Note: the PDK is modified. The flow below ran on ASAP7 with modified .lib files, in which the cells' delays, pin capacitances and power were randomly rescaled. The results are therefore not those of the original ASAP7. The other PDK files (.lef, .gds, wire RC) are unchanged.

[src/rtl/mac_vector_sequencer_pkg.sv]
// Shared definitions for the MAC vector sequencer: state codes, status layout
// and the vector-length decode helper.
package mac_vector_sequencer_pkg;

  localparam int STATE_W = 3;

  typedef enum logic [STATE_W-1:0] {
    ST_IDLE   = 3'd0,
    ST_LOAD_A = 3'd1,
    ST_LOAD_B = 3'd2,
    ST_RUN    = 3'd3,
    ST_DRAIN  = 3'd4,
    ST_DONE   = 3'd5
  } state_t;

  // A requested length of 0 or anything beyond the buffer depth means "full depth".
  function automatic int eff_len(input int raw, input int depth);
    return (raw == 0 || raw > depth) ? depth : raw;
  endfunction

endpackage

[src/rtl/mac_seq_opbuf.sv]
// Operand buffer: DEPTH x DATA_W register file with one synchronous write port
// and one asynchronous read port. Contents are intentionally not reset.
module mac_seq_opbuf #(
  parameter int DEPTH  = 8,
  parameter int DATA_W = 16,
  parameter int ADDR_W = 3
) (
  input  logic              clk,
  input  logic              we,
  input  logic [ADDR_W-1:0] waddr,
  input  logic [DATA_W-1:0] wdata,
  input  logic [ADDR_W-1:0] raddr,
  output logic [DATA_W-1:0] rdata
);

  logic [DATA_W-1:0] mem [DEPTH];

  always_ff @(posedge clk) begin
    if (we) mem[waddr] <= wdata;
  end

  assign rdata = mem[raddr];

endmodule

[src/rtl/mac_vector_sequencer.sv]
// Load/compute sequencer for the FP MAC datapath: captures A and B vectors,
// streams them into the MAC beat by beat and returns the accumulated result.
//
//  state    | meaning
//  ---------+----------------------------------------------------------
//  IDLE     | waiting for start (new load) or rerun (reuse buffers)
//  LOAD_A   | accepting len words into buffer A
//  LOAD_B   | accepting len words into buffer B
//  RUN      | first cycle clears the MAC, then one beat per advance
//  DRAIN    | waiting out the MAC latency after the last beat
//  DONE     | result held until result_ready
module mac_vector_sequencer
  import mac_vector_sequencer_pkg::*;
#(
  parameter int DATA_W  = 16,
  parameter int ACC_W   = 16,
  parameter int DEPTH   = 8,
  parameter int ADDR_W  = $clog2(DEPTH),
  parameter int MAC_LAT = 2
) (
  input  logic                      clk,
  input  logic                      rst,
  input  logic                      start,
  input  logic                      rerun,
  input  logic                      abort,
  input  logic [ADDR_W:0]           vec_len,
  input  logic                      auto_run,
  input  logic                      step,
  input  logic                      in_valid,
  input  logic [DATA_W-1:0]         in_data,
  output logic                      in_ready,
  output logic                      mac_clr,
  output logic                      mac_en,
  output logic [DATA_W-1:0]         mac_a,
  output logic [DATA_W-1:0]         mac_b,
  input  logic [ACC_W-1:0]          mac_result,
  output logic                      result_valid,
  input  logic                      result_ready,
  output logic [ACC_W-1:0]          result_data,
  output logic                      busy,
  output logic [STATE_W+ADDR_W-1:0] status
);

  localparam int LEN_W = ADDR_W + 1;
  localparam int CNT_W = $clog2(MAC_LAT + 1);

  state_t            state, state_d;
  logic [ADDR_W-1:0] idx, idx_d;
  logic [LEN_W-1:0]  len, len_d;
  logic [CNT_W-1:0]  drain_cnt, drain_cnt_d;
  logic              step_q;
  logic              mac_clr_d, mac_en_d, result_valid_d;
  logic [DATA_W-1:0] mac_a_d, mac_b_d;
  logic [ACC_W-1:0]  result_data_d;
  logic              we_a, we_b;
  logic [DATA_W-1:0] rd_a, rd_b;
  logic              accept, last_idx, advance;

  mac_seq_opbuf #(.DEPTH(DEPTH), .DATA_W(DATA_W), .ADDR_W(ADDR_W)) u_buf_a (
    .clk   (clk),
    .we    (we_a),
    .waddr (idx),
    .wdata (in_data),
    .raddr (idx),
    .rdata (rd_a)
  );

  mac_seq_opbuf #(.DEPTH(DEPTH), .DATA_W(DATA_W), .ADDR_W(ADDR_W)) u_buf_b (
    .clk   (clk),
    .we    (we_b),
    .waddr (idx),
    .wdata (in_data),
    .raddr (idx),
    .rdata (rd_b)
  );

  assign in_ready = (state == ST_LOAD_A) || (state == ST_LOAD_B);
  assign busy     = (state != ST_IDLE);
  assign status   = {state, idx};
  assign accept   = in_valid & in_ready;
  assign last_idx = ({1'b0, idx} == (len - 1'b1));
  assign advance  = auto_run | (step & ~step_q);

  always_ff @(posedge clk or negedge rst) begin
    if (!rst) begin
      state        <= ST_IDLE;
      idx          <= '0;
      len          <= LEN_W'(DEPTH);
      drain_cnt    <= '0;
      step_q       <= 1'b0;
      mac_clr      <= 1'b0;
      mac_en       <= 1'b0;
      mac_a        <= '0;
      mac_b        <= '0;
      result_valid <= 1'b0;
      result_data  <= '0;
    end else begin
      state        <= state_d;
      idx          <= idx_d;
      len          <= len_d;
      drain_cnt    <= drain_cnt_d;
      step_q       <= step;
      mac_clr      <= mac_clr_d;
      mac_en       <= mac_en_d;
      mac_a        <= mac_a_d;
      mac_b        <= mac_b_d;
      result_valid <= result_valid_d;
      result_data  <= result_data_d;
    end
  end

  always_comb begin
    state_d        = state;
    idx_d          = idx;
    len_d          = len;
    drain_cnt_d    = drain_cnt;
    mac_clr_d      = 1'b0;
    mac_en_d       = 1'b0;
    mac_a_d        = mac_a;
    mac_b_d        = mac_b;
    result_valid_d = result_valid;
    result_data_d  = result_data;
    we_a           = 1'b0;
    we_b           = 1'b0;

    case (state)
      ST_IDLE: begin
        if (abort) begin
          state_d = ST_IDLE;
        end else if (start) begin
          len_d   = LEN_W'(eff_len(int'(vec_len), DEPTH));
          idx_d   = '0;
          state_d = ST_LOAD_A;
        end else if (rerun) begin
          idx_d     = '0;
          mac_clr_d = 1'b1;
          state_d   = ST_RUN;
        end
      end
      ST_LOAD_A: begin
        if (accept) begin
          we_a = 1'b1;
          if (last_idx) begin
            idx_d   = '0;
            state_d = ST_LOAD_B;
          end else begin
            idx_d = idx + 1'b1;
          end
        end
      end
      ST_LOAD_B: begin
        if (accept) begin
          we_b = 1'b1;
          if (last_idx) begin
            idx_d     = '0;
            mac_clr_d = 1'b1;
            state_d   = ST_RUN;
          end else begin
            idx_d = idx + 1'b1;
          end
        end
      end
      ST_RUN: begin
        // mac_clr is high only in the first RUN cycle, which never carries a beat
        if (!mac_clr && advance) begin
          mac_en_d = 1'b1;
          mac_a_d  = rd_a;
          mac_b_d  = rd_b;
          if (last_idx) begin
            idx_d       = '0;
            drain_cnt_d = CNT_W'(MAC_LAT);
            state_d     = ST_DRAIN;
          end else begin
            idx_d = idx + 1'b1;
          end
        end
      end
      ST_DRAIN: begin
        if (drain_cnt == CNT_W'(1)) begin
          result_data_d  = mac_result;
          result_valid_d = 1'b1;
          state_d        = ST_DONE;
        end else begin
          drain_cnt_d = drain_cnt - 1'b1;
        end
      end
      ST_DONE: begin
        if (result_ready) begin
          result_valid_d = 1'b0;
          state_d        = ST_IDLE;
        end
      end
      default: state_d = ST_IDLE;
    endcase

    // Abort wins over everything; buffers and len survive so rerun can reuse them.
    if (abort && state != ST_IDLE) begin
      state_d        = ST_IDLE;
      idx_d          = '0;
      mac_en_d       = 1'b0;
      mac_clr_d      = 1'b0;
      result_valid_d = 1'b0;
    end
  end

endmodule
[config.mk]
export PLATFORM = asap7
export DESIGN_NAME = mac_vector_sequencer
export DESIGN_NICKNAME = d
export VERILOG_FILES = /design/src/rtl/mac_vector_sequencer_pkg.sv /design/src/rtl/mac_seq_opbuf.sv /design/src/rtl/mac_vector_sequencer.sv
export SDC_FILE = /design/constraint.sdc
export NUM_CORES = 1
export LEC_CHECK = 0
export BC_NLDM_LIB_FILES = /design/modified/asap7sc7p5t_AO_RVT_FF_nldm_211120.lib /design/modified/asap7sc7p5t_INVBUF_RVT_FF_nldm_220122.lib /design/modified/asap7sc7p5t_OA_RVT_FF_nldm_211120.lib /design/modified/asap7sc7p5t_SIMPLE_RVT_FF_nldm_211120.lib /design/modified/asap7sc7p5t_SEQ_RVT_FF_nldm_220123.lib
export BUFFER_PORTS_ARGS = -buffer_cell BUFx2_ASAP7_75t_R
export CAP_MARGIN = 10
export CORE_UTILIZATION = 40
export CORNER = BC
export CTS_BUF_LIST = BUFx2_ASAP7_75t_R
export CTS_CLUSTER_SIZE = 30
export DETAILED_ROUTE_END_ITERATION = 10
export SLEW_MARGIN = 25
export SYNTH_ARGS = -nofsm -noshare
export SYNTH_HDL_FRONTEND = slang
export SYNTH_SLANG_ARGS = --single-unit
[constraint.sdc]
# times in ps, capacitances in fF
create_clock -name clk -period 275 [get_ports clk]
set_input_delay 27.5 -clock clk [delete_from_list [all_inputs] [get_ports clk]]
set_output_delay 27.5 -clock clk [all_outputs]
set_load 1 [all_outputs]
[asap7_excerpts/config.mk]
# Some lines of asap7/config.mk
# The design's config.mk overrides what is set with ?=.
export DONT_USE_CELLS          = *x1p*_ASAP7* *xp*_ASAP7*
export DONT_USE_CELLS          += SDF* ICG*
export IO_PLACER_H             ?= M4
export IO_PLACER_V             ?= M5
export PLACE_DENSITY ?= 0.60
export MIN_ROUTING_LAYER       ?= M2
export MIN_CLK_ROUTING_LAYER   ?= M4
export MAX_ROUTING_LAYER       ?= M7
[asap7_excerpts/tech.lef]
# Some lines of asap7/lef/asap7_tech_1x_201209.lef
LAYER M2
  TYPE ROUTING ;
  DIRECTION HORIZONTAL ;
  WIDTH 0.018 ;
  PITCH 0.045 0.036 ;
END M2
LAYER M3
  TYPE ROUTING ;
  DIRECTION VERTICAL ;
  PITCH 0.036 ;
  WIDTH 0.018 ;
END M3
LAYER M4
  TYPE ROUTING ;
  DIRECTION HORIZONTAL ;
  PITCH 0.048 ;
  WIDTH 0.024 ;
END M4
LAYER M5
  TYPE ROUTING ;
  DIRECTION VERTICAL ;
  PITCH 0.048 ;
  WIDTH 0.024 ;
END M5
LAYER M6
  TYPE ROUTING ;
  DIRECTION HORIZONTAL ;
  PITCH 0.064 ;
  WIDTH 0.032 ;
END M6
LAYER M7
  TYPE ROUTING ;
  DIRECTION VERTICAL ;
  PITCH 0.064 ;
  WIDTH 0.032 ;
  TYPE ROUTING ;
  DIRECTION VERTICAL ;
END M7
# Some lines of asap7/lef/asap7sc7p5t_28_R_1x_220121a.lef
SITE asap7sc7p5t
  CLASS CORE ;
  SIZE 0.054 BY 0.270 ;
END asap7sc7p5t
[asap7_excerpts/setRC.tcl]
# Some lines of asap7/setRC.tcl
# Resistance in kohm and capacitance in fF, per um of wire. Final timing uses extracted values instead.
set_layer_rc -layer M2 -resistance 4.62311E-02 -capacitance 1.84542E-01
set_layer_rc -layer M3 -resistance 3.63251E-02 -capacitance 1.53955E-01
set_layer_rc -layer M4 -resistance 2.03083E-02 -capacitance 1.89434E-01
set_layer_rc -layer M5 -resistance 1.93005E-02 -capacitance 1.71593E-01
set_layer_rc -layer M6 -resistance 1.18619E-02 -capacitance 1.76146E-01
set_layer_rc -layer M7 -resistance 1.25311E-02 -capacitance 1.47030E-01
set_wire_rc -signal -resistance 3.23151E-02 -capacitance 1.73323E-01
set_wire_rc -clock -resistance 5.13971E-02 -capacitance 1.44549E-01
[asap7_excerpts/modified/cells.lib]
/* modified .lib: these are not the original PDK's values */
/* An excerpt, not the whole library; the values are the modified ones that the flow read. It holds,
   for a selection of cell families, the type with the most instances after synthesis of the first
   run. It also covers part of the worst setup path after synthesis of the first run. Some of that
   path's arcs have their delay table, with only the index points near the path's slews and loads.
   Of an arc's conditions, only those that set its delay on the path are kept. Further tables are
   examples, with their first few index points only. All files have the units and conditions of the
   first. Everything else is left out. */
/* /design/modified/asap7sc7p5t_AO_RVT_FF_nldm_211120.lib (modified) */
library (asap7sc7p5t_AO_RVT_FF_nldm_211120) {
  delay_model : table_lookup;
  capacitive_load_unit (1,ff);
  leakage_power_unit : "1pW";
  time_unit : "1ps";
  voltage_unit : "1V";
  input_threshold_pct_fall : 50;
  input_threshold_pct_rise : 50;
  nom_voltage : 0.77;
  output_threshold_pct_fall : 50;
  output_threshold_pct_rise : 50;
  slew_lower_threshold_pct_fall : 10;
  slew_lower_threshold_pct_rise : 10;
  slew_upper_threshold_pct_fall : 90;
  slew_upper_threshold_pct_rise : 90;
  lu_table_template (delay_template_7x7_x1) {
    variable_1 : input_net_transition;
    variable_2 : total_output_net_capacitance;
  }
  power_lut_template (power_template_7x7_x1) {
    variable_1 : input_transition_time;
    variable_2 : total_output_net_capacitance;
  }
  cell (AO21x1_ASAP7_75t_R) {
    area : 0.08748;
    leakage_power () {
      value : 63.1516;
    }
    pin (Y) {
      direction : output;
      function : "(A1 * A2) + (B)";
      timing () {
        related_pin : "A2";
        timing_sense : positive_unate;
        timing_type : combinational;
        cell_rise (delay_template_7x7_x1) {
          index_1 ("20, 40");
          index_2 ("0.72, 1.44, 2.88");
          values ( \
            "10.5226, 12.0556, 14.7614", \
            "12.3042, 13.8285, 16.5746" \
          );
        }
      }
      internal_power () {
        related_pin : "B";
        when : "(!A1 * !A2)";
        rise_power (power_template_7x7_x1) {
          index_1 ("5, 10, 20");
          index_2 ("0.72, 1.44");
          values ( \
            "0.0822116, 0.0860792", \
            "0.0782641, 0.0814466", \
            "0.0759528, 0.0788377" \
          );
        }
      }
    }
    pin (A1) {
      direction : input;
      capacitance : 0.923812;
      rise_capacitance : 0.923812;
      fall_capacitance : 0.91128;
    }
    pin (A2) {
      direction : input;
      capacitance : 0.944918;
      rise_capacitance : 0.944918;
      fall_capacitance : 0.944661;
    }
    pin (B) {
      direction : input;
      capacitance : 0.94535;
      rise_capacitance : 0.933959;
      fall_capacitance : 0.94535;
    }
  }
}
/* /design/modified/asap7sc7p5t_INVBUF_RVT_FF_nldm_220122.lib (modified) */
library (asap7sc7p5t_INVBUF_RVT_FF_nldm_211120) {
  lu_table_template (delay_template_7x7_x1) {
    variable_1 : input_net_transition;
    variable_2 : total_output_net_capacitance;
  }
  cell (BUFx12f_ASAP7_75t_R) {
    area : 0.26244;
    pin (Y) {
      direction : output;
      function : "A";
      timing () {
        related_pin : "A";
        timing_sense : positive_unate;
        timing_type : combinational;
        cell_rise (delay_template_7x7_x1) {
          index_1 ("10, 20, 40");
          index_2 ("5.76, 11.52, 23.04");
          values ( \
            "12.094, 13.7823, 16.7053", \
            "14.3583, 16.0661, 19.0014", \
            "17.4614, 19.1975, 22.1824" \
          );
        }
      }
    }
    pin (A) {
      direction : input;
      capacitance : 3.38227;
      rise_capacitance : 3.38227;
      fall_capacitance : 3.37598;
    }
  }
  cell (BUFx2_ASAP7_75t_R) {
    area : 0.0729;
    leakage_power () {
      value : 61.7548;
    }
    pin (Y) {
      direction : output;
      function : "A";
    }
    pin (A) {
      direction : input;
      capacitance : 0.750155;
      rise_capacitance : 0.750155;
      fall_capacitance : 0.749718;
    }
  }
  cell (INVx1_ASAP7_75t_R) {
    area : 0.04374;
    leakage_power () {
      value : 35.2255;
    }
    pin (Y) {
      direction : output;
      function : "!A";
      timing () {
        related_pin : "A";
        timing_sense : negative_unate;
        timing_type : combinational;
        cell_rise (delay_template_7x7_x1) {
          index_1 ("5, 10");
          index_2 ("0.72, 1.44, 2.88");
          values ( \
            "3.96401, 5.47127, 8.42272", \
            "5.09206, 6.75476, 9.69291" \
          );
        }
      }
    }
    pin (A) {
      direction : input;
      capacitance : 0.834134;
      rise_capacitance : 0.834087;
      fall_capacitance : 0.834134;
    }
  }
}
/* /design/modified/asap7sc7p5t_OA_RVT_FF_nldm_211120.lib (modified) */
library (asap7sc7p5t_OA_RVT_FF_nldm_211120) {
  lu_table_template (delay_template_7x7_x1) {
    variable_1 : input_net_transition;
    variable_2 : total_output_net_capacitance;
  }
  cell (OA21x2_ASAP7_75t_R) {
    area : 0.10206;
    leakage_power () {
      value : 147.991;
    }
    pin (Y) {
      direction : output;
      function : "(A1 * B) + (A2 * B)";
    }
    pin (A1) {
      direction : input;
      capacitance : 0.884251;
      rise_capacitance : 0.872472;
      fall_capacitance : 0.884251;
    }
    pin (A2) {
      direction : input;
      capacitance : 0.927341;
      rise_capacitance : 0.927341;
      fall_capacitance : 0.927242;
    }
    pin (B) {
      direction : input;
      capacitance : 0.909939;
      rise_capacitance : 0.909939;
      fall_capacitance : 0.89983;
    }
  }
  cell (OA22x2_ASAP7_75t_R) {
    area : 0.1458;
    pin (Y) {
      direction : output;
      function : "(A1 * B1) + (A1 * B2) + (A2 * B1) + (A2 * B2)";
      timing () {
        related_pin : "B1";
        timing_sense : positive_unate;
        timing_type : combinational;
        when : "(A1 * A2 * !B2)";
        cell_fall (delay_template_7x7_x1) {
          index_1 ("10, 20, 40");
          index_2 ("1.44, 2.88, 5.76");
          values ( \
            "24.4272, 27.4971, 32.5702", \
            "27.2998, 30.3436, 35.3454", \
            "32.1537, 35.278, 40.3998" \
          );
        }
      }
    }
    pin (A1) {
      direction : input;
      capacitance : 0.873464;
      rise_capacitance : 0.862532;
      fall_capacitance : 0.873464;
    }
    pin (A2) {
      direction : input;
      capacitance : 0.928915;
      rise_capacitance : 0.928482;
      fall_capacitance : 0.928915;
    }
    pin (B1) {
      direction : input;
      capacitance : 0.80538;
      rise_capacitance : 0.80538;
      fall_capacitance : 0.804887;
    }
    pin (B2) {
      direction : input;
      capacitance : 0.884035;
      rise_capacitance : 0.884035;
      fall_capacitance : 0.874618;
    }
  }
}
/* /design/modified/asap7sc7p5t_SIMPLE_RVT_FF_nldm_211120.lib (modified) */
library (asap7sc7p5t_SIMPLE_RVT_FF_nldm_250407) {
  lu_table_template (delay_template_7x7) {
    variable_1 : input_net_transition;
    variable_2 : total_output_net_capacitance;
  }
  power_lut_template (power_template_7x7) {
    variable_1 : input_transition_time;
    variable_2 : total_output_net_capacitance;
  }
  cell (AND2x2_ASAP7_75t_R) {
    area : 0.08748;
    cell_leakage_power : 95.959;
    leakage_power () {
      value : 95.959;
    }
    pin (Y) {
      direction : output;
      function : "(A * B)";
      timing () {
        related_pin : "A";
        timing_sense : positive_unate;
        timing_type : combinational;
        cell_rise (delay_template_7x7) {
          index_1 ("5, 10");
          index_2 ("1.44, 2.88");
          values ( \
            "12.754, 14.9379", \
            "13.6053, 15.7871" \
          );
        }
      }
    }
    pin (A) {
      direction : input;
      capacitance : 0.752151;
      rise_capacitance : 0.752151;
      fall_capacitance : 0.737134;
    }
    pin (B) {
      direction : input;
      capacitance : 0.767425;
      rise_capacitance : 0.766265;
      fall_capacitance : 0.767425;
    }
  }
  cell (NAND2x1_ASAP7_75t_R) {
    area : 0.08748;
    cell_leakage_power : 58.4182;
    leakage_power () {
      value : 58.4182;
    }
    pin (Y) {
      direction : output;
      function : "(!A) + (!B)";
    }
    pin (A) {
      direction : input;
      capacitance : 1.32715;
      rise_capacitance : 1.32715;
      fall_capacitance : 1.28573;
    }
    pin (B) {
      direction : input;
      capacitance : 1.32908;
      rise_capacitance : 1.3271;
      fall_capacitance : 1.32908;
    }
  }
  cell (NAND3x2_ASAP7_75t_R) {
    area : 0.2916;
    pin (Y) {
      direction : output;
      function : "(!A) + (!B) + (!C)";
      timing () {
        related_pin : "C";
        timing_sense : negative_unate;
        timing_type : combinational;
        cell_rise (delay_template_7x7) {
          index_1 ("10, 20, 40");
          index_2 ("2.88, 5.76, 11.52");
          values ( \
            "15.3552, 19.5904, 27.8209", \
            "18.9031, 23.164, 31.4099", \
            "25.1844, 30.1588, 38.7045" \
          );
        }
      }
    }
    pin (A) {
      direction : input;
      capacitance : 3.55605;
      rise_capacitance : 3.54358;
      fall_capacitance : 3.55605;
    }
    pin (B) {
      direction : input;
      capacitance : 3.46976;
      rise_capacitance : 3.46976;
      fall_capacitance : 3.35934;
    }
    pin (C) {
      direction : input;
      capacitance : 3.21928;
      rise_capacitance : 3.21928;
      fall_capacitance : 3.09964;
    }
  }
  cell (NOR2x1_ASAP7_75t_R) {
    area : 0.08748;
    cell_leakage_power : 50.9189;
    leakage_power () {
      value : 50.9189;
    }
    pin (Y) {
      direction : output;
      function : "(!A * !B)";
      timing () {
        related_pin : "A";
        timing_sense : negative_unate;
        timing_type : combinational;
        cell_rise (delay_template_7x7) {
          index_1 ("5, 10");
          index_2 ("0.72, 1.44");
          values ( \
            "5.56019, 7.10824", \
            "6.55892, 8.15638" \
          );
        }
      }
      internal_power () {
        related_pin : "B";
        rise_power (power_template_7x7) {
          index_1 ("5, 10");
          index_2 ("0.72, 1.44");
          values ( \
            "0.297216, 0.304085", \
            "0.28958, 0.295276" \
          );
        }
      }
    }
    pin (A) {
      direction : input;
      capacitance : 1.45985;
      rise_capacitance : 1.41069;
      fall_capacitance : 1.45985;
    }
    pin (B) {
      direction : input;
      capacitance : 1.47961;
      rise_capacitance : 1.47961;
      fall_capacitance : 1.47699;
    }
  }
  cell (OR3x1_ASAP7_75t_R) {
    area : 0.08748;
    cell_leakage_power : 58.9734;
    leakage_power () {
      value : 58.9734;
    }
    pin (Y) {
      direction : output;
      function : "(A) + (B) + (C)";
      timing () {
        related_pin : "A";
        timing_sense : positive_unate;
        timing_type : combinational;
        cell_rise (delay_template_7x7) {
          index_1 ("5, 10");
          index_2 ("0.72, 1.44, 2.88");
          values ( \
            "6.89002, 8.32561, 11.0164", \
            "7.86062, 9.29803, 11.994" \
          );
        }
      }
    }
    pin (A) {
      direction : input;
      capacitance : 0.699454;
      rise_capacitance : 0.699454;
      fall_capacitance : 0.69814;
    }
    pin (B) {
      direction : input;
      capacitance : 0.65611;
      rise_capacitance : 0.643562;
      fall_capacitance : 0.65611;
    }
    pin (C) {
      direction : input;
      capacitance : 0.691507;
      rise_capacitance : 0.677484;
      fall_capacitance : 0.691507;
    }
  }
  cell (TIEHIx1_ASAP7_75t_R) {
    area : 0.04374;
    cell_leakage_power : 0.752416;
    leakage_power () {
      value : 0.752416;
    }
    pin (H) {
      direction : output;
      function : "1";
    }
  }
  cell (XOR2x1_ASAP7_75t_R) {
    area : 0.17496;
    cell_leakage_power : 164.814;
    leakage_power () {
      value : 164.814;
    }
    pin (Y) {
      direction : output;
      function : "(A * !B) + (!A * B)";
      timing () {
        related_pin : "B";
        timing_sense : positive_unate;
        timing_type : combinational;
        when : "!A";
        cell_rise (delay_template_7x7) {
          index_1 ("10, 20, 40");
          index_2 ("0.72, 1.44, 2.88, 5.76");
          values ( \
            "16.9972, 19.2135, 23.4657, 31.782", \
            "19.2082, 21.5101, 25.8546, 34.2856", \
            "22.5621, 24.846, 29.1607, 37.5124" \
          );
        }
      }
    }
    pin (A) {
      direction : input;
      capacitance : 1.95552;
      rise_capacitance : 1.95552;
      fall_capacitance : 1.94085;
    }
    pin (B) {
      direction : input;
      capacitance : 1.95146;
      rise_capacitance : 1.95146;
      fall_capacitance : 1.88085;
    }
  }
}
/* /design/modified/asap7sc7p5t_SEQ_RVT_FF_nldm_220123.lib (modified) */
library (asap7sc7p5t_SEQ_RVT_FF_nldm_220123) {
  lu_table_template (delay_template_7x7) {
    variable_1 : input_net_transition;
    variable_2 : total_output_net_capacitance;
  }
  power_lut_template (passive_power_template_7x1) {
    variable_1 : input_transition_time;
  }
  cell (DFFASRHQNx1_ASAP7_75t_R) {
    area : 0.37908;
    pin (QN) {
      direction : output;
      function : "IQN";
      timing () {
        related_pin : "CLK";
        timing_sense : non_unate;
        timing_type : rising_edge;
        cell_rise (delay_template_7x7) {
          index_1 ("5, 10");
          index_2 ("2.88, 5.76, 11.52");
          values ( \
            "54.1773, 65.5006, 84.7623", \
            "55.9651, 67.286, 86.591" \
          );
        }
      }
    }
    pin (CLK) {
      direction : input;
      capacitance : 0.518247;
      rise_capacitance : 0.518247;
      fall_capacitance : 0.518047;
    }
    pin (D) {
      direction : input;
      capacitance : 0.642132;
      rise_capacitance : 0.642132;
      fall_capacitance : 0.639126;
    }
    pin (RESETN) {
      direction : input;
      capacitance : 0.826996;
      rise_capacitance : 0.826996;
      fall_capacitance : 0.824312;
    }
    pin (SETN) {
      direction : input;
      capacitance : 1.19939;
      rise_capacitance : 1.19697;
      fall_capacitance : 1.19939;
    }
    ff (IQN,IQNN) {
      clear : "!SETN";
      clocked_on : "CLK";
      next_state : "!D";
      preset : "!RESETN";
    }
  }
  cell (DFFHQNx1_ASAP7_75t_R) {
    area : 0.2916;
    leakage_power () {
      value : 180.838;
    }
    pin (QN) {
      direction : output;
      function : "IQN";
    }
    pin (CLK) {
      direction : input;
      capacitance : 0.53767;
      rise_capacitance : 0.532972;
      fall_capacitance : 0.53767;
      internal_power () {
        when : "(!D * !QN)";
        fall_power (passive_power_template_7x1) {
          index_1 ("5, 10, 20");
          values ( \
            "0.656944, 0.651641, 0.646922" \
          );
        }
      }
    }
    pin (D) {
      direction : input;
      capacitance : 0.639991;
      rise_capacitance : 0.639991;
      fall_capacitance : 0.637834;
    }
    ff (IQN,IQNN) {
      clocked_on : "CLK";
      next_state : "!D";
    }
  }
}
# results with the modified .lib
-- Cells and area after synthesis of the first run, for the excerpt's cell types
- cells by type (cell ; number ; total area (um^2)):
    AO21x1 ; 328 ; 28.693
    NOR2x1 ; 265 ; 23.182
    DFFHQNx1 ; 256 ; 74.650
    OA21x2 ; 168 ; 17.146
    BUFx2 ; 112 ; 8.165
    AND2x2 ; 76 ; 6.648
    INVx1 ; 68 ; 2.974
    DFFASRHQNx1 ; 64 ; 24.261
    OR3x1 ; 38 ; 3.324
    NAND2x1 ; 26 ; 2.274
    OA22x2 ; 16 ; 2.333
    NAND3x2 ; 2 ; 0.583
    BUFx12f ; 1 ; 0.262
    XOR2x1 ; 1 ; 0.175
    TIEHIx1 ; 1 ; 0.044
    other types (22) ; 114 ; 12.714
    all cells ; 1536 ; 207.430

-- Cell delays on the worst setup path before layout of the first run
Ideal clock, no wire load.
- path type: register to register
- launch clock arrival: 0.0 ps
- arc by arc (cell ; pins ; edge in and out ; input slew (ps) ; fanout ; load capacitance (fF) ; arc delay (ps) ; arrival at the output (ps)):
    DFFASRHQNx1 ; CLK -> QN ; rise -> rise ; 0.0 ; 1 ; 3.38 ; 54.4 ; 54.4
    BUFx12f ; A -> Y ; rise -> rise ; 35.4 ; 10 ; 13.69 ; 19.0 ; 73.4
    XOR2x1 ; B -> Y ; rise -> rise ; 11.3 ; 2 ; 2.41 ; 22.4 ; 95.8
    NAND3x1 ; C -> Y ; rise -> fall ; 23.8 ; 4 ; 3.29 ; 15.1 ; 110.9
    OA22x2 ; B1 -> Y ; fall -> fall ; 23.9 ; 1 ; 0.63 ; 26.5 ; 137.4
    OA211x2 ; C -> Y ; fall -> fall ; 8.4 ; 2 ; 3.90 ; 39.9 ; 177.3
    NAND3x2 ; C -> Y ; fall -> rise ; 21.2 ; 3 ; 4.34 ; 21.4 ; 198.8
    AO21x1 ; A2 -> Y ; rise -> rise ; 26.3 ; 1 ; 0.64 ; 10.9 ; 209.7
- arrival: 209.7 ps
- required time: 258.0 ps
- slack: 48.3 ps

# results with the modified .lib
==> results of run 1 <==
## power groups by stage
stage	sequential, uW	combinational [uW]	clock, uW
2_1_floorplan	3050	2160	0
4_1_cts	3050	2690	975
3_5_place_dp	3110	2560	0
5_1_grt	3080	2830	1040
3_3_place_gp	3110	2550	0
6_report	3050	2710	961
## repair_timing
item | CTS | global route
setup buffers | 0 | 3
endpoints found under the setup margin | 0 | 1
endpoints found under the hold margin | 321 | 8
hold buffers | 189 | 8
## sequential cells by signal (all words and copies together), names as in the netlist, 2 cells and up
| signal | flops |
|---|---|
| u_buf_b.mem | 128 |
| u_buf_a.mem | 128 |
| mac_b | 16 |
| idx | 3 |
| mac_a | 16 |
| result_data | 16 |
| state | 3 |
| drain_cnt | 2 |
| len | 4 |
## metal layers
metal,vias to the layer above,part of all wire (%),global-route usage [%]
M6,0,0,0
M7,-,0,0
M1,5775,-,-
M4,112,8.5,2.52
M3,725,48,20.2
M5,0,2.4,1.86
M2,8171,41,22.9
## cell usage in the layout, fill, tap and decap left out, types with 2 or more instances in the layout
cell,n
BUFx2,374
AO21x1,328
NOR2x1,265
DFFHQNx1,256
OA21x2,168
AND2x2,76
INVx1,75
DFFASRHQNx1,64
TIEHIx1,64
BUFx3,43
OR3x1,38
OAI21x1,35
NAND2x1,25
OA211x2,19
AND3x1,17
BUFx6f,17
OA22x2,16
AND4x1,6
INVx2,4
NAND3x1,3
AOI21x1,3
NAND3x2,2
OR4x1,2
OR5x1,2
NAND2x2,2
AO221x1,2
## worst reg2reg max path: cells and delay by family, from the launching register on
family	cells	stage delay [ps]
AOI/OAI and AO/OA	3	74
buffers and inverters	2	41
DFF	1	59
and+or+nand+nor	2	41
xor gates and xnor gates	1	29
## worst max path at each step
stage,from,end,slack [ps],cells past startpoint
finish,state[1]$_DFFE_PN0P_,state[2]$_DFFE_PN0P_,18,8
global route,idx[2]$_DFFE_PN0P_,status[2],6,3
CTS,idx[1]$_DFFE_PN0P_,status[1],0.4,3
detailed placement,idx[1]$_DFFE_PN0P_,u_buf_a.mem[2][10]$_DFFE_PP_,20,6
global placement,idx[1]$_DFFE_PN0P_,u_buf_a.mem[2][10]$_DFFE_PP_,22,6
floorplan,state[1]$_DFFE_PN0P_,state[0]$_DFFE_PN0P_,48,7
## stage by stage
stage / worst slack (ps) / total power, uW / utilization [%] / instance area (um^2)
5_1_grt: 5.88 / 6950 / 46.4 / 239
3_3_place_gp: 22.1 / 5660 / 42.5 / 219
3_5_place_dp: 20.2 / 5680 / 42.5 / 219
2_1_floorplan: 48.3 / 5210 / - / 210
4_1_cts: 0.448 / 6710 / 46.3 / 239
6_report: 17.7 / 6720 / 46.4 / 239
## kinds of logic after synthesis
logic type | count (synthesis)
compound gates | 575
simple gates | 441
flops | 320
buf+inv | 196
xor+xnor | 3
other cells | 1
## final cells by class
cell class                 instances  area [um^2]
tie                               64         2.80
sequential                       320         98.9
inverter                          71         3.15
timing repair buffer             360         28.1
fill                            2552          276
clock buffer                      74         5.39
multi-input combinational       1019         95.7
clock inverter                     9        0.437
tap                              168         4.90
==> out/results.tsv, run 1 <==
metric	value	unit
status	completed	
final_max_slew_viol_count	0	
clockBufferDepth	3	
dr_wl_m4	428	um
final.setup.tns	0	ps
final_net_count	1926	
critical_path_class	flop to flop	
p_comb_share	40.3	%
syn_avg_cell_area	0.135	um^2
cp-end-kind	flop	
p_clk_share	14.3	%
drc	0	
p_per_area	28100	nW/um^2
skew	7.92	ps
grt_pass1_vias	13400	
synth_cell_type_count	37	
ios	104	
synth_compound_area_share	26.8	%
place_inst	1802	
core_area	516	um^2
dp_hpwl	2960	um
clkSinkCount	320	
first_iter_violations	262	
yosys.area_share.simple	19.0	%
rsz0062_at_grt	no	
portBuffers	103	
numCtsBuffers	45	
r2r_slack	18	ps
clock_latency	74	ps
fin_crit	257	ps
cpLargestDelayFamily	compound AO/OA/AOI/OAI gates	
internal_power	3970	uW
grt_max_degree	67	
hold_path.class	primary input to asynchronous set/reset pin	
p_seq_share	45.4	%
worstPathCellList	BUFx3 > XOR2x1 > NAND3x1 > OA22x2 > OA211x2 > NAND3x2 > OAI21x1 > BUFx2	
synthDominantCellAreaShare	36.0	%
cap_violations	0	
synthAdderAreaFrac	0	%
async_flop_share	20.0	%
synth_top_cell_by_area	DFFHQNx1	
yosysMostFrequentCell	AO21x1	
synthCells	1536	
relSlewSlack	63.1	%
final_cells	2085	
ys_seq_area_share	47.7	%
cp_slowest_cell	DFFASRHQNx1	
finalSetupViolCount	0	
grt_pass1_wl	7550	um
routed_wl	5060	um
tightest_slew	118	ps
place.gp.congestion	0.556	
die_area	614	um^2
cts.repair.resized	0	
holdWs	7.21	ps
antenna_cells	0	
ant_nets	0	
reg2reg_depth	8	
die_h	24.8	um
via_count	14800	
ys_top_cells_by_area	DFFHQNx1 36%, AO21x1 14%, DFFASRHQNx1 12%	
grt_overflow	0	
synth_comb_area_leader	compound AO/OA/AOI/OAI gates	
drive_gt1_share	37.9	%
dr_wl_m3	2440	um
synth_area	207	um^2
worstReg2RegStart	state[1]$_DFFE_PN0P_	
power_switching_share	40.9	%
synth-xor-area-share	0.239	%
netlist_top_cells_count	328 x AO21x1, 265 x NOR2x1, 256 x DFFHQNx1	
ir_drop	9.28	mV
m2_length	2070	um
worstPathArrival	317	ps
chipWidth	24.8	um
ys_warn_count	1	
cts-root-buf	BUFx2	
cts.clk_slew.worst_paths	21	ps
dr.pass1.iters	4	
avgRoutedWirePerCell	2.42	um
finalHoldViolations	0	
worst-path-max-fanout	9	
cts_tree	done	
synth_seq_cells	320	
h-tree-depth	2	
crit_buf_inv	2	
timing.rr.end	state[2]$_DFFE_PN0P_	
fin_crit_sh	93.6	%
startpoint_type	flop	
leakagePower	0.148	uW
area_delta_synth_final	15.4	%
initial_core_util	40.2	%
viasPerCell	7.09	
rows	84	
clock.fmax	3890	MHz
ys.flop_type	DFFHQNx1	
power_switching	2750	uW
cp.required	334	ps
track_usage	9.79	%
cpPeakStageDelay	59	ps
No activity file was read; power rests on OpenSTA's default activity.
==> inputs of run 2 (changes only) <==
Settings changed: HOLD_SLACK_MARGIN set to 8.0.
# results with the modified .lib
==> out/results.tsv, run 2 (synthesis results as in run 1) <==
metric	value	unit	change
final_max_slew_viol_count	0		unchanged
grt_overflow	0		unchanged
cpLargestDelayFamily	buffers and inverters		was compound AO/OA/AOI/OAI gates
startpoint_type	flop		unchanged
clkSinkCount	320		unchanged
clock_latency	75	ps	was 74 ps
worstPathCellList	INVx2 > BUFx6f > AND2x2 > AND3x1 > BUFx3 > NOR2x1 > AO21x1 > BUFx2		was BUFx3 > XOR2x1 > NAND3x1 > OA22x2 > OA211x2 > NAND3x2 > OAI21x1 > BUFx2
cts.repair.resized	0		unchanged
ios	104		unchanged
relSlewSlack	65.2	%	was 63.1%
drc	0		unchanged
cp.required	346	ps	was 334 ps
clockBufferDepth	3		unchanged
r2r_slack	14	ps	was 18 ps
finalSetupViolCount	0		unchanged
viasPerCell	7.02		was 7.09
fin_crit_sh	94.8	%	was 93.6%
final_net_count	1961		was 1,926
p_per_area	27900	nW/um^2	was 28,100 nW/um^2
hold_path.class	primary input to asynchronous set/reset pin		unchanged
drive_gt1_share	39.0	%	was 37.9%
routed_wl	4960	um	was 5060 um
n_fill_cell	2530		was 2,552
worstReg2RegStart	idx[1]$_DFFE_PN0P_		was state[1]$_DFFE_PN0P_
finalHoldViolations	0		unchanged
die_area	614	um^2	unchanged
antenna_cells	0		unchanged
place.gp.congestion	0.556		unchanged
area_delta_synth_final	16.7	%	was 15.4%
rows	84		unchanged
worst-path-max-fanout	66		was 9
die_h	24.8	um	unchanged
ir_drop	9.28	mV	about the same
dr.pass1.iters	4		unchanged
leakagePower	0.149	uW	was 0.148 uW
cp_slowest_cell	DFFASRHQNx1		unchanged
critical_path_class	flop to flop		unchanged
mostFrequentLayoutCells	409 x BUFx2, 328 x AO21x1, 265 x NOR2x1		was 374 x BUFx2, 328 x AO21x1, 265 x NOR2x1
cpPeakStageDelay	66	ps	was 59 ps
via_count	14900		was 14,800
reg_top3	u_buf_a.mem x128, u_buf_b.mem x128		unchanged
place_inst	1802		unchanged
cts-root-buf	BUFx2		unchanged
first_iter_violations	256		was 262
reg2reg_depth	8		unchanged
status	completed		unchanged
clock.fmax	3830	MHz	was 3890 MHz
h-tree-depth	2		unchanged
seqCellArea	98.9	um^2	unchanged
track_usage	9.58	%	was 9.79%
core_area	516	um^2	unchanged
skew	8.98	ps	was 7.92 ps
final.setup.tns	0	ps	unchanged
cp-end-kind	flop		unchanged
fin_crit	261	ps	was 257 ps
final_cells	2120		was 2,085
timing.rr.end	u_buf_a.mem[2][10]$_DFFE_PP_		was state[2]$_DFFE_PN0P_
numCtsBuffers	45		unchanged
final_common_cell	BUFx2		unchanged
tightest_slew	111	ps	was 118 ps
multi_input_area	95.7	um^2	unchanged
initial_core_util	40.2	%	unchanged
chipWidth	24.8	um	unchanged
rsz0062_at_grt	no		unchanged
crit_buf_inv	4		was 2
grt_pass1_wl	7470	um	was 7550 um
worstPathArrival	332	ps	was 317 ps
cts.clk_slew.worst_paths	21	ps	about the same
cts_tree	done		unchanged
cap_violations	0		unchanged
portBuffers	103		unchanged
grt_max_degree	67		unchanged
avgRoutedWirePerCell	2.34	um	was 2.42 um
grt_pass1_vias	13600		was 13,400
ant_nets	0		unchanged
dp_hpwl	2960	um	unchanged
## run 2: worst max-delay path by stage
| stage | startpoint | end | slack [ps] | cells after the start |
|---|---|---|---|---|
| 6_report | idx[1]$_DFFE_PN0P_ | u_buf_a.mem[2][10]$_DFFE_PP_ | 14 | 8 |
| 3_3_place_gp | idx[1]$_DFFE_PN0P_ | u_buf_a.mem[2][10]$_DFFE_PP_ | 22 | 6 |
| 4_1_cts | idx[1]$_DFFE_PN0P_ | status[1] | 0.4 | 3 |
| 5_1_grt | idx[2]$_DFFE_PN0P_ | status[2] | 6 | 3 |
| 3_5_place_dp | idx[1]$_DFFE_PN0P_ | u_buf_a.mem[2][10]$_DFFE_PP_ | 20 | 6 |
| 2_1_floorplan | state[1]$_DFFE_PN0P_ | state[0]$_DFFE_PN0P_ | 48 | 7 |
## run 2: final cells by class
type | instances | share of cell area [%]
well taps | 168 | 2.02
inverters | 71 | 1.30
clock inverters | 9 | 0.181
flip-flops and latches | 320 | 40.9
multi-input cells | 1019 | 39.6
clock buffers | 74 | 2.23
tie cells | 64 | 1.16
repair buffers | 395 | 12.7
## run 2: worst min-delay path, cell delays in order
cell and delay (ps):
BUFx2 9, BUFx2 11, BUFx2 11, BUFx2 11, BUFx2 12, BUFx2 41
## run 2: per-stage QoR
step	instance area [um^2]	total power [uW]	worst slack, ps	hold WS, ps	util [%]
after floorplan	210	5210	48.3	-2.68	-
after detailed placement	219	5680	20.2	27.8	42.5
after global placement	219	5660	22.1	27.3	42.5
final	242	6750	14.2	14.2	46.9
after global routing	242	6990	5.88	10.3	46.9
after CTS	241	6740	0.448	8.17	46.8
## run 2: what timing repair did
item	4_1_cts	5_1_grt
setup endpoints to repair	0	2
hold buffers	224	8
hold endpoints to repair	324	34
setup buffers	0	3
## run 2: routing by layer
| layer | part of all wire [%] | GRT usage (%) | vias up | wire [um] |
|---|---|---|---|---|
| M7 | 0 | 0 | - | 0 |
| M6 | 0 | 0 | 0 | 0 |
| M5 | 2.1 | 1.74 | 0 | 106 |
| M4 | 8.6 | 2.60 | 109 | 427 |
| M3 | 47 | 19.3 | 721 | 2350 |
| M2 | 42 | 22.9 | 8202 | 2070 |
| M1 | - | - | 5845 | - |
## run 2: power breakdown
group / leakage (uW) / switching [uW] / internal [uW]
combinational: 0.0972 / 1520 / 1220
sequential: 0.0497 / 579 / 2470
clock: 0.00250 / 658 / 304
total: 0.149 / 2760 / 3990
==> inputs of run 3 (changes only) <==
--- a/constraint.sdc
+++ b/constraint.sdc
@@ -4,2 +4,2 @@
 set_output_delay 27.5 -clock clk [all_outputs]
-set_load 1 [all_outputs]
+set_load 2 [all_outputs]
# results with the modified .lib
==> out/results.tsv, run 3 (synthesis results as in run 1) <==
metric	value	unit	change
design_area	242	um^2	about the same
ir_drop	9.32	mV	was 9.28 mV
grt_overflow	0		unchanged
core_area	516	um^2	unchanged
chipWidth	24.8	um	unchanged
routed_wl	4960	um	about the same
utilization	46.9	%	about the same
fin_crit	260	ps	was 261 ps
h-tree-depth	2		unchanged
worstReg2RegStart	state[2]$_DFFE_PN0P_		was idx[1]$_DFFE_PN0P_
rsz0062_at_grt	no		unchanged
ios	104		unchanged
hold_path.class	primary input to asynchronous set/reset pin		unchanged
ant_nets	0		unchanged
via_count	14900		about the same
cts_tree	done		unchanged
place_area	219	um^2	unchanged
numCtsBuffers	45		unchanged
clockBufferDepth	3		unchanged
clock_latency	75	ps	about the same
worstPathArrival	321	ps	was 332 ps
cts.clk_slew.worst_paths	23	ps	was 21 ps
grt_max_degree	67		unchanged
rows	84		unchanged
track_usage	9.59	%	was 9.58%
place.gp.congestion	0.556		unchanged
portBuffers	103		unchanged
setup_ws	14.8	ps	was 14.2 ps
finalHoldViolations	0		unchanged
dp_hpwl	2960	um	unchanged
finalSetupViolCount	0		unchanged
initial_core_util	40.2	%	unchanged
grt_pass1_wl	7470	um	about the same
fin_crit_sh	94.6	%	was 94.8%
cap_violations	0		unchanged
cp.required	336	ps	was 346 ps
antenna_cells	0		unchanged
die_h	24.8	um	unchanged
skew	9.17	ps	was 8.98 ps
final_max_slew_viol_count	0		unchanged
mostFrequentLayoutCells	409 x BUFx2, 328 x AO21x1, 265 x NOR2x1		unchanged
clock.fmax	3840	MHz	was 3830 MHz
timing.rr.end	u_buf_b.mem[7][11]$_DFFE_PP_		was u_buf_a.mem[2][10]$_DFFE_PP_
drc	0		unchanged
reg2reg_depth	7		was 8
p_per_area	28100	nW/um^2	was 27,900 nW/um^2
avgRoutedWirePerCell	2.34	um	about the same
cts-root-buf	BUFx2		unchanged
viasPerCell	7.04		was 7.02
crit_start	state[2]$_DFFE_PN0P_		was idx[1]$_DFFE_PN0P_
tightest_slew	112	ps	was 111 ps
dr.pass1.iters	4		unchanged
final_common_cell	BUFx2		unchanged
status	completed		unchanged
r2r_slack	15	ps	was 14 ps
drive_gt1_share	39.0	%	about the same
critical_path_class	flop to flop		unchanged
die_area	614	um^2	unchanged
endpoint	u_buf_b.mem[7][11]$_DFFE_PP_		was u_buf_a.mem[2][10]$_DFFE_PP_
leakagePower	0.149	uW	about the same
grt_pass1_vias	13600		about the same
clkSinkCount	320		unchanged
startpoint_type	flop		unchanged
place_ws	20.2	ps	unchanged
relSlewSlack	65.1	%	was 65.2%
final.setup.tns	0	ps	unchanged
cp-end-kind	flop		unchanged
final_net_count	1959		was 1,961
first_iter_violations	251		was 256
worst-path-max-fanout	26		was 66
area_delta_synth_final	16.6	%	was 16.7%
reg_top3	u_buf_a.mem x128, u_buf_b.mem x128		unchanged
==> run 3: cell count changes in the layout (fill, tap and decap cells not counted) <==
cell,delta
BUFx3,-2
==> run 3: how the worst min path moves through the flow <==
stage	startpoint	endpoint	slack [ps]	cells after the start
finish	rst	mac_b[13]$_DFFE_PN0P_	14	6
global route	rst	mac_a[14]$_DFFE_PN0P_	10	7
CTS	in_data[13]	u_buf_b.mem[1][13]$_DFFE_PP_	8	5
detailed placement	step	step_q$_DFF_PN0_	28	1
global placement	step	step_q$_DFF_PN0_	27	1
floorplan	rst	len[3]$_DFFE_PN1P_	-3	0
==> run 3: power breakdown <==
part	total [uW]	switching, uW	internal, uW
registers	3050	577	2470
clock network	962	657	304
logic	2790	1580	1210
==> run 3: through the flow <==
stage	total power, uW	cells	hold WS [ps]
after global routing	7040	2118	10.3
after detailed placement	5740	1802	27.8
after CTS	6800	2110	8.17
after global placement	5720	1802	27.3
after floorplan	5260	1599	-2.68
final	6800	2118	14.3
==> run 3: repair_timing <==
item                                    in CTS  in global routing
hold buffers                               224                  8
setup buffers                                1                  0
endpoints found under the setup margin       1                  0
hold endpoints to repair                   324                 34
resized for setup                            0                  0
==> run 3: final cells by class <==
| cell class | count | area [um^2] |
|---|---|---|
| Tie cell | 64 | 2.80 |
| Fill cell | 2526 | 274 |
| Sequential cell | 320 | 98.9 |
| Clock buffer | 74 | 5.39 |
| Inverter | 71 | 3.15 |
| Clock inverter | 9 | 0.437 |
| Tap cell | 168 | 4.90 |
| Timing Repair Buffer | 393 | 30.5 |
| Multi-Input combinational cell | 1019 | 95.7 |
==> run 3: metal layers <==
metal / track usage, % / vias to the layer above / wire length [um]
M1: - / 5841 / -
M6: 0 / 0 / 0
M3: 19.4 / 744 / 2350
M5: 1.74 / 0 / 106
M4: 2.60 / 110 / 430
M2: 22.9 / 8207 / 2070
M7: 0 / - / 0
==> run 3: worst max-delay path, stage by stage (launching register included) <==
cell and delay (ps):
DFFASRHQNx1 50, BUFx3 24, AND4x2 39, NAND2x1 16, OR3x1 21, BUFx6f 18
NAND2x1 21, OA21x2 22
